--- src/rtl/ddr_rd_arb.sv ---
// ddr_rd_arb: round-robin owner of the shared DDR read port.
// Three requesters (Sobel, block matcher, disparity/post) take turns.
// The owner's command words are forwarded to the read master with one
// cycle of latency, and returned data is steered back to the owner only.
// After a release, late return data keeps flowing to the previous owner
// for DRAIN_CYC cycles before the port is offered again. A grant that
// lasts MAX_GRANT cycles is cut off and raises a sticky timeout flag.
module ddr_rd_arb #(
   parameter int DRAIN_CYC = 4,
   parameter int MAX_GRANT = 65535
) (
   input  logic        clk,
   input  logic        rst,
   input  logic [2:0]  drd_req,
   output logic [2:0]  drd_ack,
   input  logic [2:0]  drd_vout,
   input  logic [95:0] drd_dout,
   output logic [2:0]  drd_vin,
   output logic [31:0] drd_din,
   output logic        m_vout,
   output logic [31:0] m_dout,
   input  logic        m_vin,
   input  logic [31:0] m_din,
   output logic [1:0]  grant_id,
   output logic        busy,
   output logic        timeout,
   input  logic        clr_timeout
);

   // Terminal values of the watchdog and drain counters.
   localparam logic [15:0] WDOG_LAST  = 16'(MAX_GRANT - 1);
   localparam logic [3:0]  DRAIN_LAST = 4'(DRAIN_CYC - 1);

   typedef enum logic [1:0] {
      IDLE  = 2'd0,
      GRANT = 2'd1,
      DRAIN = 2'd2
   } state_t;

   state_t      state;
   state_t      state_nx;
   logic [1:0]  last;
   logic [15:0] wdog;
   logic [3:0]  dcnt;

   logic        owner_req;
   logic        owner_vout;
   logic [31:0] owner_dout;
   logic [1:0]  pick;
   logic        take;
   logic        rel_now;
   logic        forced;
   logic        route;

   // One-hot decode of a requester index (index 3 never occurs).
   function automatic logic [2:0] onehot3(input logic [1:0] idx);
      logic [2:0] oh;
      oh = 3'b000;
      case (idx)
         2'd0:    oh = 3'b001;
         2'd1:    oh = 3'b010;
         2'd2:    oh = 3'b100;
         default: oh = 3'b000;
      endcase
      return oh;
   endfunction

   // Select the owner's request, command valid and command word.
   always_comb begin
      owner_req  = drd_req[0];
      owner_vout = drd_vout[0];
      owner_dout = drd_dout[31:0];
      case (grant_id)
         2'd1: begin
            owner_req  = drd_req[1];
            owner_vout = drd_vout[1];
            owner_dout = drd_dout[63:32];
         end
         2'd2: begin
            owner_req  = drd_req[2];
            owner_vout = drd_vout[2];
            owner_dout = drd_dout[95:64];
         end
         default: begin
            owner_req  = drd_req[0];
            owner_vout = drd_vout[0];
            owner_dout = drd_dout[31:0];
         end
      endcase
   end

   // Round-robin choice: scan last+1, last+2, last+3 (mod 3); the
   // previous owner is considered only when nobody else is asking.
   always_comb begin
      pick = 2'd0;
      case (last)
         2'd0:    pick = drd_req[1] ? 2'd1 : (drd_req[2] ? 2'd2 : 2'd0);
         2'd1:    pick = drd_req[2] ? 2'd2 : (drd_req[0] ? 2'd0 : 2'd1);
         default: pick = drd_req[0] ? 2'd0 : (drd_req[1] ? 2'd1 : 2'd2);
      endcase
   end

   // Next-state logic and the per-cycle control strobes.
   always_comb begin
      state_nx = state;
      take     = 1'b0;
      rel_now  = 1'b0;
      forced   = 1'b0;
      route    = 1'b0;
      case (state)
         IDLE: begin
            if (|drd_req) begin
               state_nx = GRANT;
               take     = 1'b1;
            end
         end
         GRANT: begin
            route = 1'b1;
            if (!owner_req) begin
               state_nx = DRAIN;
               rel_now  = 1'b1;
            end else if (wdog == WDOG_LAST) begin
               state_nx = DRAIN;
               rel_now  = 1'b1;
               forced   = 1'b1;
            end
         end
         DRAIN: begin
            route = 1'b1;
            if (dcnt == DRAIN_LAST) begin
               state_nx = IDLE;
            end
         end
         default: begin
            state_nx = IDLE;
         end
      endcase
   end

   // State register.
   always_ff @(posedge clk or posedge rst) begin
      if (rst) begin
         state <= IDLE;
      end else begin
         state <= state_nx;
      end
   end

   // Grant bookkeeping: ack, owner index, busy and round-robin pointer.
   always_ff @(posedge clk or posedge rst) begin
      if (rst) begin
         drd_ack  <= 3'b000;
         grant_id <= 2'd0;
         last     <= 2'd2;
         busy     <= 1'b0;
      end else begin
         busy <= (state_nx != IDLE);
         if (take) begin
            drd_ack  <= onehot3(pick);
            grant_id <= pick;
         end else if (rel_now) begin
            drd_ack <= 3'b000;
            last    <= grant_id;
         end
      end
   end

   // Watchdog counts GRANT cycles and saturates rather than wrapping.
   always_ff @(posedge clk or posedge rst) begin
      if (rst) begin
         wdog <= 16'd0;
      end else if (take) begin
         wdog <= 16'd0;
      end else if ((state == GRANT) && (wdog != 16'hFFFF)) begin
         wdog <= wdog + 16'd1;
      end
   end

   // Drain counter counts DRAIN cycles and saturates rather than wrapping.
   always_ff @(posedge clk or posedge rst) begin
      if (rst) begin
         dcnt <= 4'd0;
      end else if (rel_now) begin
         dcnt <= 4'd0;
      end else if ((state == DRAIN) && (dcnt != 4'hF)) begin
         dcnt <= dcnt + 4'd1;
      end
   end

   // Command path: the owner's words are registered toward the read
   // master; nothing is issued on the release cycle or outside GRANT.
   always_ff @(posedge clk or posedge rst) begin
      if (rst) begin
         m_vout <= 1'b0;
         m_dout <= 32'd0;
      end else if ((state == GRANT) && !rel_now) begin
         m_vout <= owner_vout;
         m_dout <= owner_dout;
      end else begin
         m_vout <= 1'b0;
      end
   end

   // Return path: read data reaches only the current or draining owner;
   // anything arriving while idle is dropped.
   always_ff @(posedge clk or posedge rst) begin
      if (rst) begin
         drd_vin <= 3'b000;
         drd_din <= 32'd0;
      end else if (route) begin
         drd_vin <= m_vin ? onehot3(grant_id) : 3'b000;
         drd_din <= m_din;
      end else begin
         drd_vin <= 3'b000;
      end
   end

   // Sticky timeout flag; a new forced release beats a clear request.
   always_ff @(posedge clk or posedge rst) begin
      if (rst) begin
         timeout <= 1'b0;
      end else if (forced) begin
         timeout <= 1'b1;
      end else if (clr_timeout) begin
         timeout <= 1'b0;
      end
   end

endmodule
--- config.mk ---
export PLATFORM = ihp-sg13g2
export DESIGN_NAME = ddr_rd_arb
export DESIGN_NICKNAME = d
export VERILOG_FILES = /design/src/rtl/ddr_rd_arb.sv
export SDC_FILE = /design/constraint.sdc
export NUM_CORES = 1
export LEC_CHECK = 0
export ABC_CLOCK_PERIOD_IN_PS = 2800
export BUFFER_PORTS_ARGS = -buffer_cell sg13g2_buf_2
export CORE_UTILIZATION = 40
export CTS_CLUSTER_SIZE = 4
export DETAILED_ROUTE_END_ITERATION = 6
export GPL_TIMING_DRIVEN = 0
export PLACE_DENSITY_LB_ADDON = 0.25
export SYNTH_ARGS = -nofsm -noshare
export SYNTH_HDL_FRONTEND = slang
export SYNTH_SLANG_ARGS = --single-unit
--- constraint.sdc ---
create_clock -name clk -period 2.8 [get_ports clk]
set_input_delay 0.28 -clock clk [delete_from_list [all_inputs] [get_ports clk]]
set_output_delay 0.28 -clock clk [all_outputs]
set_load 0.02 [all_outputs]
==> flow_metrics.tcl, run 1 <==
set metrics [dict create \
    io_buffers 212 \
    violations "fanout limit" \
    gr-total-overflow 0 \
    synth.distinct_cells 28 \
    finalCriticalPeriod_ns 1.97 \
    drtIter0Drc 339 \
    start_kind "flop" \
    crit_path_end_kind "flop" \
    antenna_found_initial 0 \
    clockRootBuffer "buf_8" \
    metal2_length_um 12100 \
    p_leak_nw 754 \
    grt_max_degree 17 \
    cts_resized 0 \
    postSynth.topFlopCell "dfrbpq_1" \
    wl_metal3_um 11000 \
    min_period_over_period 0.704 \
    cp_num_buf_inv 2 \
    ios 213 \
    die_area_um2 35400 \
    tightest_slew_ns 0.539 \
    hp-class "in -> reg" \
    numCtsBuffers 17 \
    cpPeakStageDelay_ns 0.41 \
    cts_setup_buffers 0 \
    first_pass_iters 4 \
    drv_cap 0 \
    taps 0 \
    arrival_ns 2.15 \
    max_freq_ghz 0.508 \
    power_mw 6.63 \
    viasPerCell 5.98 \
    clock_skew_ns 0.00856 \
    clockBufferDepth 2 \
    crit_family "simple AND/OR/NAND/NOR gates" \
    slowest_stage "nor4_2" \
    synth.net_count 634 \
    wl_metal4_um 916 \
    rsz0062_at_grt "false" \
    yosys.area.top_type_share 0.517 \
    final_max_slew_viol_count 0 \
    layout.cells.most_common "buf_2" \
    cts.clk_slew.worst_paths_ns 0.03 \
    yosysWarnings 1 \
    crit_type "reg -> reg" \
    wl_per_cell_um 30.7 \
    finalNetCount 908 \
    setup_violations 0 \
    htreeDepth 4 \
    gp_congestion 0.619 \
    netlist_instances 496 \
    synth_top_area_cell "dfrbpq_1" \
    power.density_nw_per_um2 533 \
    cp.required_ns 2.98 \
    synth-seq-cells 99 \
    totalWireLength_um 24000 \
    max_slew_margin 0.785 \
    antenna_left 0 \
    drv_fanout 1 \
    cts_tree "built" \
    final_util 0.539 \
    die_h_um 188 \
    syn_area_per_cell_um2 18.9 \
    place_hpwl_um 19700 \
    status "finished with violations" \
    hold_viol_final 0 \
    synthesis.area_um2 9380 \
    grt_pass1_vias 4993 \
    route.detailed.drc 0 \
    final_cell_mix "buf_2, mux2_1, dfrbpq_1" \
    drive_above_1_share 0.309 \
    num_rows 40 \
    grt_pass1_wl_um 36000 \
    ir_drop_mv 4.52 \
    start_util 0.407 \
    yosysSeqAreaShare 0.517 \
    clkLatencyLatePin_ns 0.30 \
    cp_max_fo 8 \
    area_growth_pct 32.6 \
    core-area_um2 23100 \
    grtUsageTotal 0.0904 \
    routed-via-count 4673 \
    cts_hold_buf 0 \
    worstPathCellList "nand4_1 > nor4_2 > nand3b_1 > a21oi_1 > buf_8 > buf_1 > mux2_2" \
    yosys-top-cells-area "dfrbpq_1, mux2_1, a21oi_1" \
    diodes 0 \
    die_w_um 188 \
    clock_sinks 99 \
]
## Yosys cell counts, types with 3 or more instances
| cell | count |
|---|---|
| inv_1 | 9 |
| nand2_1 | 16 |
| nand2b_1 | 38 |
| xor2_1 | 3 |
| mux2_1 | 101 |
| nand4_1 | 4 |
| a21oi_1 | 46 |
| nor2b_1 | 3 |
| nand3_1 | 13 |
| nor2_1 | 46 |
| dfrbpq_1 | 99 |
| or2_1 | 3 |
| o21ai_1 | 44 |
| buf_8 | 5 |
| nor3_1 | 15 |
| buf_1 | 29 |
| mux2_2 | 3 |
| xnor2_1 | 3 |
## per-stage QoR
step	hold WS (ns)	instances	setup WS, ns	setup TNS (ns)	instance area, µm²
detailed placement	0.294	751	0.825	0	11600
floorplan	0.276	496	0.607	0	9380
global placement	0.286	708	-0.0532	-3.38	11300
CTS	0.143	781	0.819	0	12400
global route	0.128	781	0.634	0	12400
finish	0.164	781	0.830	0	12400
## layout make-up
cell class | count | area, µm²
fillers | 1265 | 10600
flip-flops and latches | 99 | 4850
multi-input cells | 354 | 4150
repair buffers | 255 | 2240
clock buffers | 17 | 749
plain buffers | 34 | 328
clock inverters | 13 | 70.8
inverters | 9 | 49.0
## power breakdown
group          switching, mW  internal (mW)  total (mW)
Clock                  0.436          0.869        1.31
Sequential             0.194           2.71        2.91
Combinational           1.24           1.18        2.42
Total                   1.87           4.76        6.63
## final timing paths
check / from / end / slack (ns) / cells after the start
setup reg to reg: wdog[13] / last[1] / 0.83 / 7
hold / removal: m_din[25] / drd_din[25] / 0.16 / 2
max in group asynchronous: rst / drd_din[28] / 1.79 / 6
setup / recovery: wdog[13] / last[1] / 0.83 / 7
min in group asynchronous: rst / wdog[11] / 0.47 / 4
hold reg to reg: drd_ack[2] / drd_ack[2] / 0.30 / 2
## metal layers
metal   share of wire  up-vias  GRT usage
Metal5              0        -          0
Metal4          0.038        0    0.00339
Metal1              -     2370          -
Metal3           0.46      135      0.147
Metal2           0.50     2168      0.220
## sequential cells by signal, indices dropped and copies added (netlist names)
| name | cells |
|---|---|
| busy | 1 |
| dcnt | 4 |
| drd_ack | 3 |
| drd_din | 32 |
| drd_vin | 3 |
| grant_id | 2 |
| last | 2 |
| m_dout | 32 |
| m_vout | 1 |
| state | 2 |
| timeout | 1 |
| wdog | 16 |
## cells by family after synthesis
| family | count (synthesis) | synth area share |
|---|---|---|
| multiplexers | 104 | 0.202 |
| XOR/XNOR | 6 | 0.00928 |
| AND/OR/NAND/NOR | 152 | 0.142 |
| AO/OA/AOI/OAI | 92 | 0.0897 |
| buffers and inverters | 43 | 0.0402 |
| flip-flops | 99 | 0.517 |
No activity file was read; power rests on OpenSTA's default activity.
==> inputs of run 2 (changes only) <==
ABC_CLOCK_PERIOD_IN_PS = 1700   (was 2800)
clock period = 1.7 ns   (was 2.8 ns; I/O delays follow)
==> run 2 against run 1 <==
  * The flow still finishes with violations (fanout limit)
  * Via count is 1.3% lower
  * Global-route usage is 0.10 points higher
  * Clock skew is 0.0070 ns higher
  * Sequential share of layout area fell by 0.19 points
  * Wire length rose by 1.5%
  * Sequential power rose by 65%
  * Final cell count up 0.64%
  * Flip-flop and latch count unchanged
  * Worst hold slack worse by 0.11 ns
  * First-iteration DRC count shrank 24%
  * Largest power group unchanged
==> flow_metrics.tcl, run 2 (synthesized netlist as in run 1, its figures left out) <==
set metrics [dict create \
    status "finished with violations" \
    violations "fanout limit" \
    area_growth_pct 33.2 \
    core-area_um2 23100 \
    totalWireLength_um 24300 \
    grtUsageTotal 0.0915 \
    wl_metal4_um 742 \
    ios 213 \
    tns_ns 0 \
    final_util 0.542 \
    max_freq_ghz 0.628 \
    cp_num_buf_inv 4 \
    htreeDepth 4 \
    hold_slack_ns 0.0585 \
    taps 0 \
    rsz0062_at_grt "false" \
    dp.cells 752 \
    grt_pass1_wl_um 36200 \
    top_regs "drd_din x32, m_dout x32, wdog x16" \
    final_max_slew_viol_count 0 \
    cts_tree "built" \
    finalCriticalPeriod_ns 1.59 \
    first_pass_iters 4 \
    grt_max_degree 17 \
    gr-total-overflow 0 \
    final_cell_mix "buf_2, mux2_1, dfrbpq_1" \
    clockRootBuffer "buf_8" \
    num_rows 40 \
    setup_violations 0 \
    worstPathCellList "nand4_1 > buf_2 > nor4_2 > nand3b_1 > buf_4 > a21oi_1 > buf_8 > buf_1 > mux2_2" \
    cpPeakStageDelay_ns 0.24 \
    min_period_over_period 0.936 \
    io_buffers 212 \
    start_util 0.407 \
    clockBufferDepth 2 \
    drv_fanout 1 \
    finalNetCount 913 \
    slowest_stage "dfrbpq_1" \
    hold_viol_final 0 \
    numCtsBuffers 17 \
    drive_above_1_share 0.318 \
    arrival_ns 1.78 \
    die_area_um2 35400 \
    tightest_slew_ns 0.504 \
    final_cells 786 \
    gp_congestion 0.611 \
    ir_drop_mv 5.28 \
    pre_cts_ws_ns -0.264 \
    antenna_left 0 \
    place_hpwl_um 20000 \
    power.density_nw_per_um2 877 \
    drtIter0Drc 259 \
    grt_pass1_vias 5051 \
    nFillCells 1277 \
    p_leak_nw 750 \
    die_w_um 188 \
    cts.clk_slew.worst_paths_ns 0.03 \
    routed-via-count 4612 \
    cp_max_fo 8 \
    clock_skew_ns 0.0155 \
    timing.final.ws_setup_ns 0.109 \
    wl_metal3_um 11300 \
    crit_path_end_kind "flop" \
    multi_input_area_um2 4160 \
    clock_sinks 99 \
    start_kind "flop" \
    layout.cells.most_common "buf_2" \
    crit_type "reg -> reg" \
    clkLatencyLatePin_ns 0.30 \
    metal2_length_um 12300 \
    antenna_found_initial 0 \
    route.detailed.drc 0 \
    wl_per_cell_um 30.9 \
    cp.required_ns 1.89 \
    die_h_um 188 \
    viasPerCell 5.87 \
    regArea_um2 4850 \
    hp-class "in -> reg" \
    max_slew_margin 0.799 \
    diodes 0 \
    drv_cap 0 \
    crit_family "buffers and inverters" \
]
==> run 2: cell count changes in the layout (fill, tap and decap cells not counted) <==
| cell | delta |
|---|---|
| inv_2 | +1 |
| inv_1 | -1 |
| buf_4 | +1 |
| nor2b_1 | -1 |
| buf_1 | -2 |
| buf_2 | +6 |
| nor2b_2 | +1 |
==> run 2: power breakdown <==
| group | internal (mW) | total [mW] | switching, mW |
|---|---|---|---|
| registers | 4.47 | 4.80 | 0.325 |
| logic | 1.96 | 4.02 | 2.07 |
| clock network | 1.43 | 2.14 | 0.704 |
==> run 2: final cells by class <==
type / count / share of cell area
inverter: 9 / 0.00407
clock buffer: 17 / 0.0600
buffer: 34 / 0.0263
sequential: 99 / 0.388
timing repair buffer: 260 / 0.183
multi-input combinational: 354 / 0.333
clock inverter: 13 / 0.00566
==> run 2: metal layers <==
metal	share of wire	vias to the layer above	track usage
Metal5	0	-	0
Metal4	0.031	0	0.00352
Metal3	0.47	89	0.151
Metal2	0.50	2141	0.218
Metal1	-	2382	-
==> run 2: worst paths after layout <==
path / end / startpoint / slack [ns] / depth (start not counted)
max: last[0] / wdog[13] / 0.11 / 9
max in group asynchronous: dcnt[1] / rst / 0.84 / 5
min in group asynchronous: wdog[11] / rst / 0.27 / 3
max reg2reg: last[0] / wdog[13] / 0.11 / 9
min reg2reg: drd_ack[2] / drd_ack[2] / 0.29 / 2
min: drd_vin[0] / m_vin / 0.06 / 3
==> run 2: worst register-to-register path, stage by stage, from the launching register on <==
cell and delay, ns:
dfrbpq_1 0.24, nand4_1 0.12, buf_2 0.12, nor4_2 0.14, nand3b_1 0.12, buf_4 0.10
a21oi_1 0.11, buf_8 0.10, buf_1 0.19, mux2_2 0.23
==> run 2: what timing repair did <==
item / 4_1_cts / 5_1_grt
setup buffers: 3 / 1
hold buffers: 0 / 0
endpoints found under the setup margin: 36 / 39
resized for setup: 0 / 6
pin swaps: 2 / 1
cloned: 0 / 0
==> run 2: per-stage QoR <==
stage / cell area (µm²) / total power, mW
after floorplan: 9380 / 7.33
after global placement: 11300 / 8.63
after detailed placement: 11600 / 8.87
after CTS: 12500 / 11.0
after global routing: 12500 / 11.5
final: 12500 / 11.0
==> inputs of run 3 (changes only) <==
CORE_ASPECT_RATIO = 1.1   (was unset)
PLACE_DENSITY = 0.77   (was unset)
PLACE_DENSITY_LB_ADDON = unset   (was 0.25)
==> run 3 against run 2 <==
  * The flow still finishes with violations (fanout limit)
  * Via count is 1.0% higher
  * Sequential power hardly changed
  * Highest routed layer unchanged
  * Global-route usage is 0.31 points lower
  * Clock power hardly changed
  * Worst hold slack better by 0.0017 ns
==> flow_metrics.tcl, run 3 (synthesized netlist as in run 1, its figures left out) <==
set metrics [dict create \
    arrival_ns 1.78 \
    status "finished with violations" \
    layout.cells.most_common "buf_2" \
    violations "fanout limit" \
    dp.cells 752 \
    slowest_stage "dfrbpq_1" \
    routed-via-count 4659 \
    clockBufferDepth 2 \
    drive_above_1_share 0.313 \
    min_period_over_period 0.943 \
    timing.critical_path.from "wdog[13]" \
    clkLatencyLatePin_ns 0.29 \
    finalNetCount 914 \
    crit_path_end_kind "flop" \
    gr-total-overflow 0 \
    die_area_um2 35400 \
    die_w_um 181 \
    top_regs "drd_din x32, m_dout x32, wdog x16" \
    finalCriticalPeriod_ns 1.60 \
    power.density_nw_per_um2 874 \
    drv_fanout 1 \
    diodes 0 \
    worstPathCellList "nand4_1 > buf_2 > nor4_2 > nand3b_1 > buf_4 > nand2b_2 > buf_8 > buf_8 > buf_1 > mux2_1" \
    cts_tree "built" \
    cpMostUsedCell "buf_8" \
    clockRootBuffer "buf_8" \
    crit_type "reg -> reg" \
    area_growth_pct 33.2 \
    cpPeakStageDelay_ns 0.24 \
    core-area_um2 23100 \
    tightest_slew_ns 0.535 \
    route.detailed.drc 0 \
    grt_pass1_vias 5042 \
    cp.required_ns 1.88 \
    drtIter0Drc 216 \
    ios 213 \
    place_area_um2 11600 \
    final_util 0.541 \
    viasPerCell 5.92 \
    gp_congestion 0.606 \
    final_cells 787 \
    start_util 0.406 \
    taps 0 \
    hp-start "clr_timeout" \
    clock_skew_ns 0.00318 \
    start_kind "flop" \
    cts_hold_buf 0 \
    tns_ns 0 \
    hold_viol_final 0 \
    drv_cap 0 \
    io_buffers 212 \
    fin_area_um2 12500 \
    numCtsBuffers 17 \
    grt_pass1_wl_um 35500 \
    setup_violations 0 \
    power_mw 10.9 \
    final_cell_mix "buf_2, mux2_1, dfrbpq_1" \
    num_rows 42 \
    max_slew_margin 0.787 \
    htreeDepth 4 \
    max_freq_ghz 0.624 \
    grt_max_degree 17 \
    place_hpwl_um 18800 \
    totalWireLength_um 23500 \
    clock_sinks 99 \
    ir_drop_mv 10.5 \
    antenna_found_initial 0 \
    nFillCells 1269 \
    p_leak_nw 750 \
    wl_per_cell_um 29.9 \
    cp_max_fo 8 \
    antenna_left 0 \
    die_h_um 196 \
    final_max_slew_viol_count 0 \
    cts.clk_slew.worst_paths_ns 0.03 \
    rr_startpoint "wdog[13]" \
    grtUsageTotal 0.0883 \
    hp-class "in -> reg" \
    first_pass_iters 4 \
]
run 3: changes by cell type in the layout (fill, tap and decap cells not counted), sizes merged:
cell	change
buf	+1
run 3: worst max-delay path: cells and delay by family, from the launching register on:
| kind | cells | cell delay [ns] |
|---|---|---|
| buffers and inverters | 5 | 0.61 |
| flip-flops | 1 | 0.24 |
| multiplexers | 1 | 0.21 |
| AND/OR/NAND/NOR | 4 | 0.43 |
run 3: final cells by class:
| cell class | instances | area, µm² | share of cell area |
|---|---|---|---|
| repair buffers | 261 | 2290 | 0.183 |
| flip-flops and latches | 99 | 4850 | 0.388 |
| clock buffers | 17 | 749 | 0.0600 |
| plain buffers | 34 | 328 | 0.0263 |
| inverters | 9 | 50.8 | 0.00407 |
| clock inverters | 13 | 70.8 | 0.00566 |
| multi-input cells | 354 | 4150 | 0.333 |
run 3: worst paths after layout:
check	slack (ns)	endpoint	depth (start not counted)
min reg2reg	0.29	timeout	2
max in group asynchronous	0.73	drd_din[13]	6
max	0.1	m_dout[13]	10
max reg2reg	0.1	m_dout[13]	10
min in group asynchronous	0.38	wdog[5]	4
min	0.06	timeout	3
run 3: metrics by stage:
| stage | hold slack (ns) | setup WS [ns] |
|---|---|---|
| 2_1_floorplan | 0.276 | 0.289 |
| 3_3_place_gp | 0.283 | 0.0325 |
| 3_5_place_dp | 0.283 | -0.196 |
| 4_1_cts | 0.0429 | 0.00918 |
| 5_1_grt | 0.0371 | -0.0229 |
| 6_report | 0.0602 | 0.0965 |
run 3: report_power, final:
part	total (mW)	internal (mW)	switching (mW)
clock network	2.15	1.43	0.719
logic	3.98	1.95	2.03
registers	4.79	4.47	0.319
total	10.9	7.85	3.07
run 3: metal layers:
metal   routed length (µm)  vias up  track usage  part of all wire
Metal2               12200     2196        0.214              0.52
Metal4                 373        0            0             0.016
Metal5                   0        -            0                 0
Metal1                   -     2376            -                 -
Metal3               10900       87        0.146              0.46
run 3: repair_timing:
action / CTS / global route
pin swaps: 1 / 2
gates resized for setup: 0 / 2
endpoints found under the setup margin: 32 / 31
setup buffers: 1 / 4
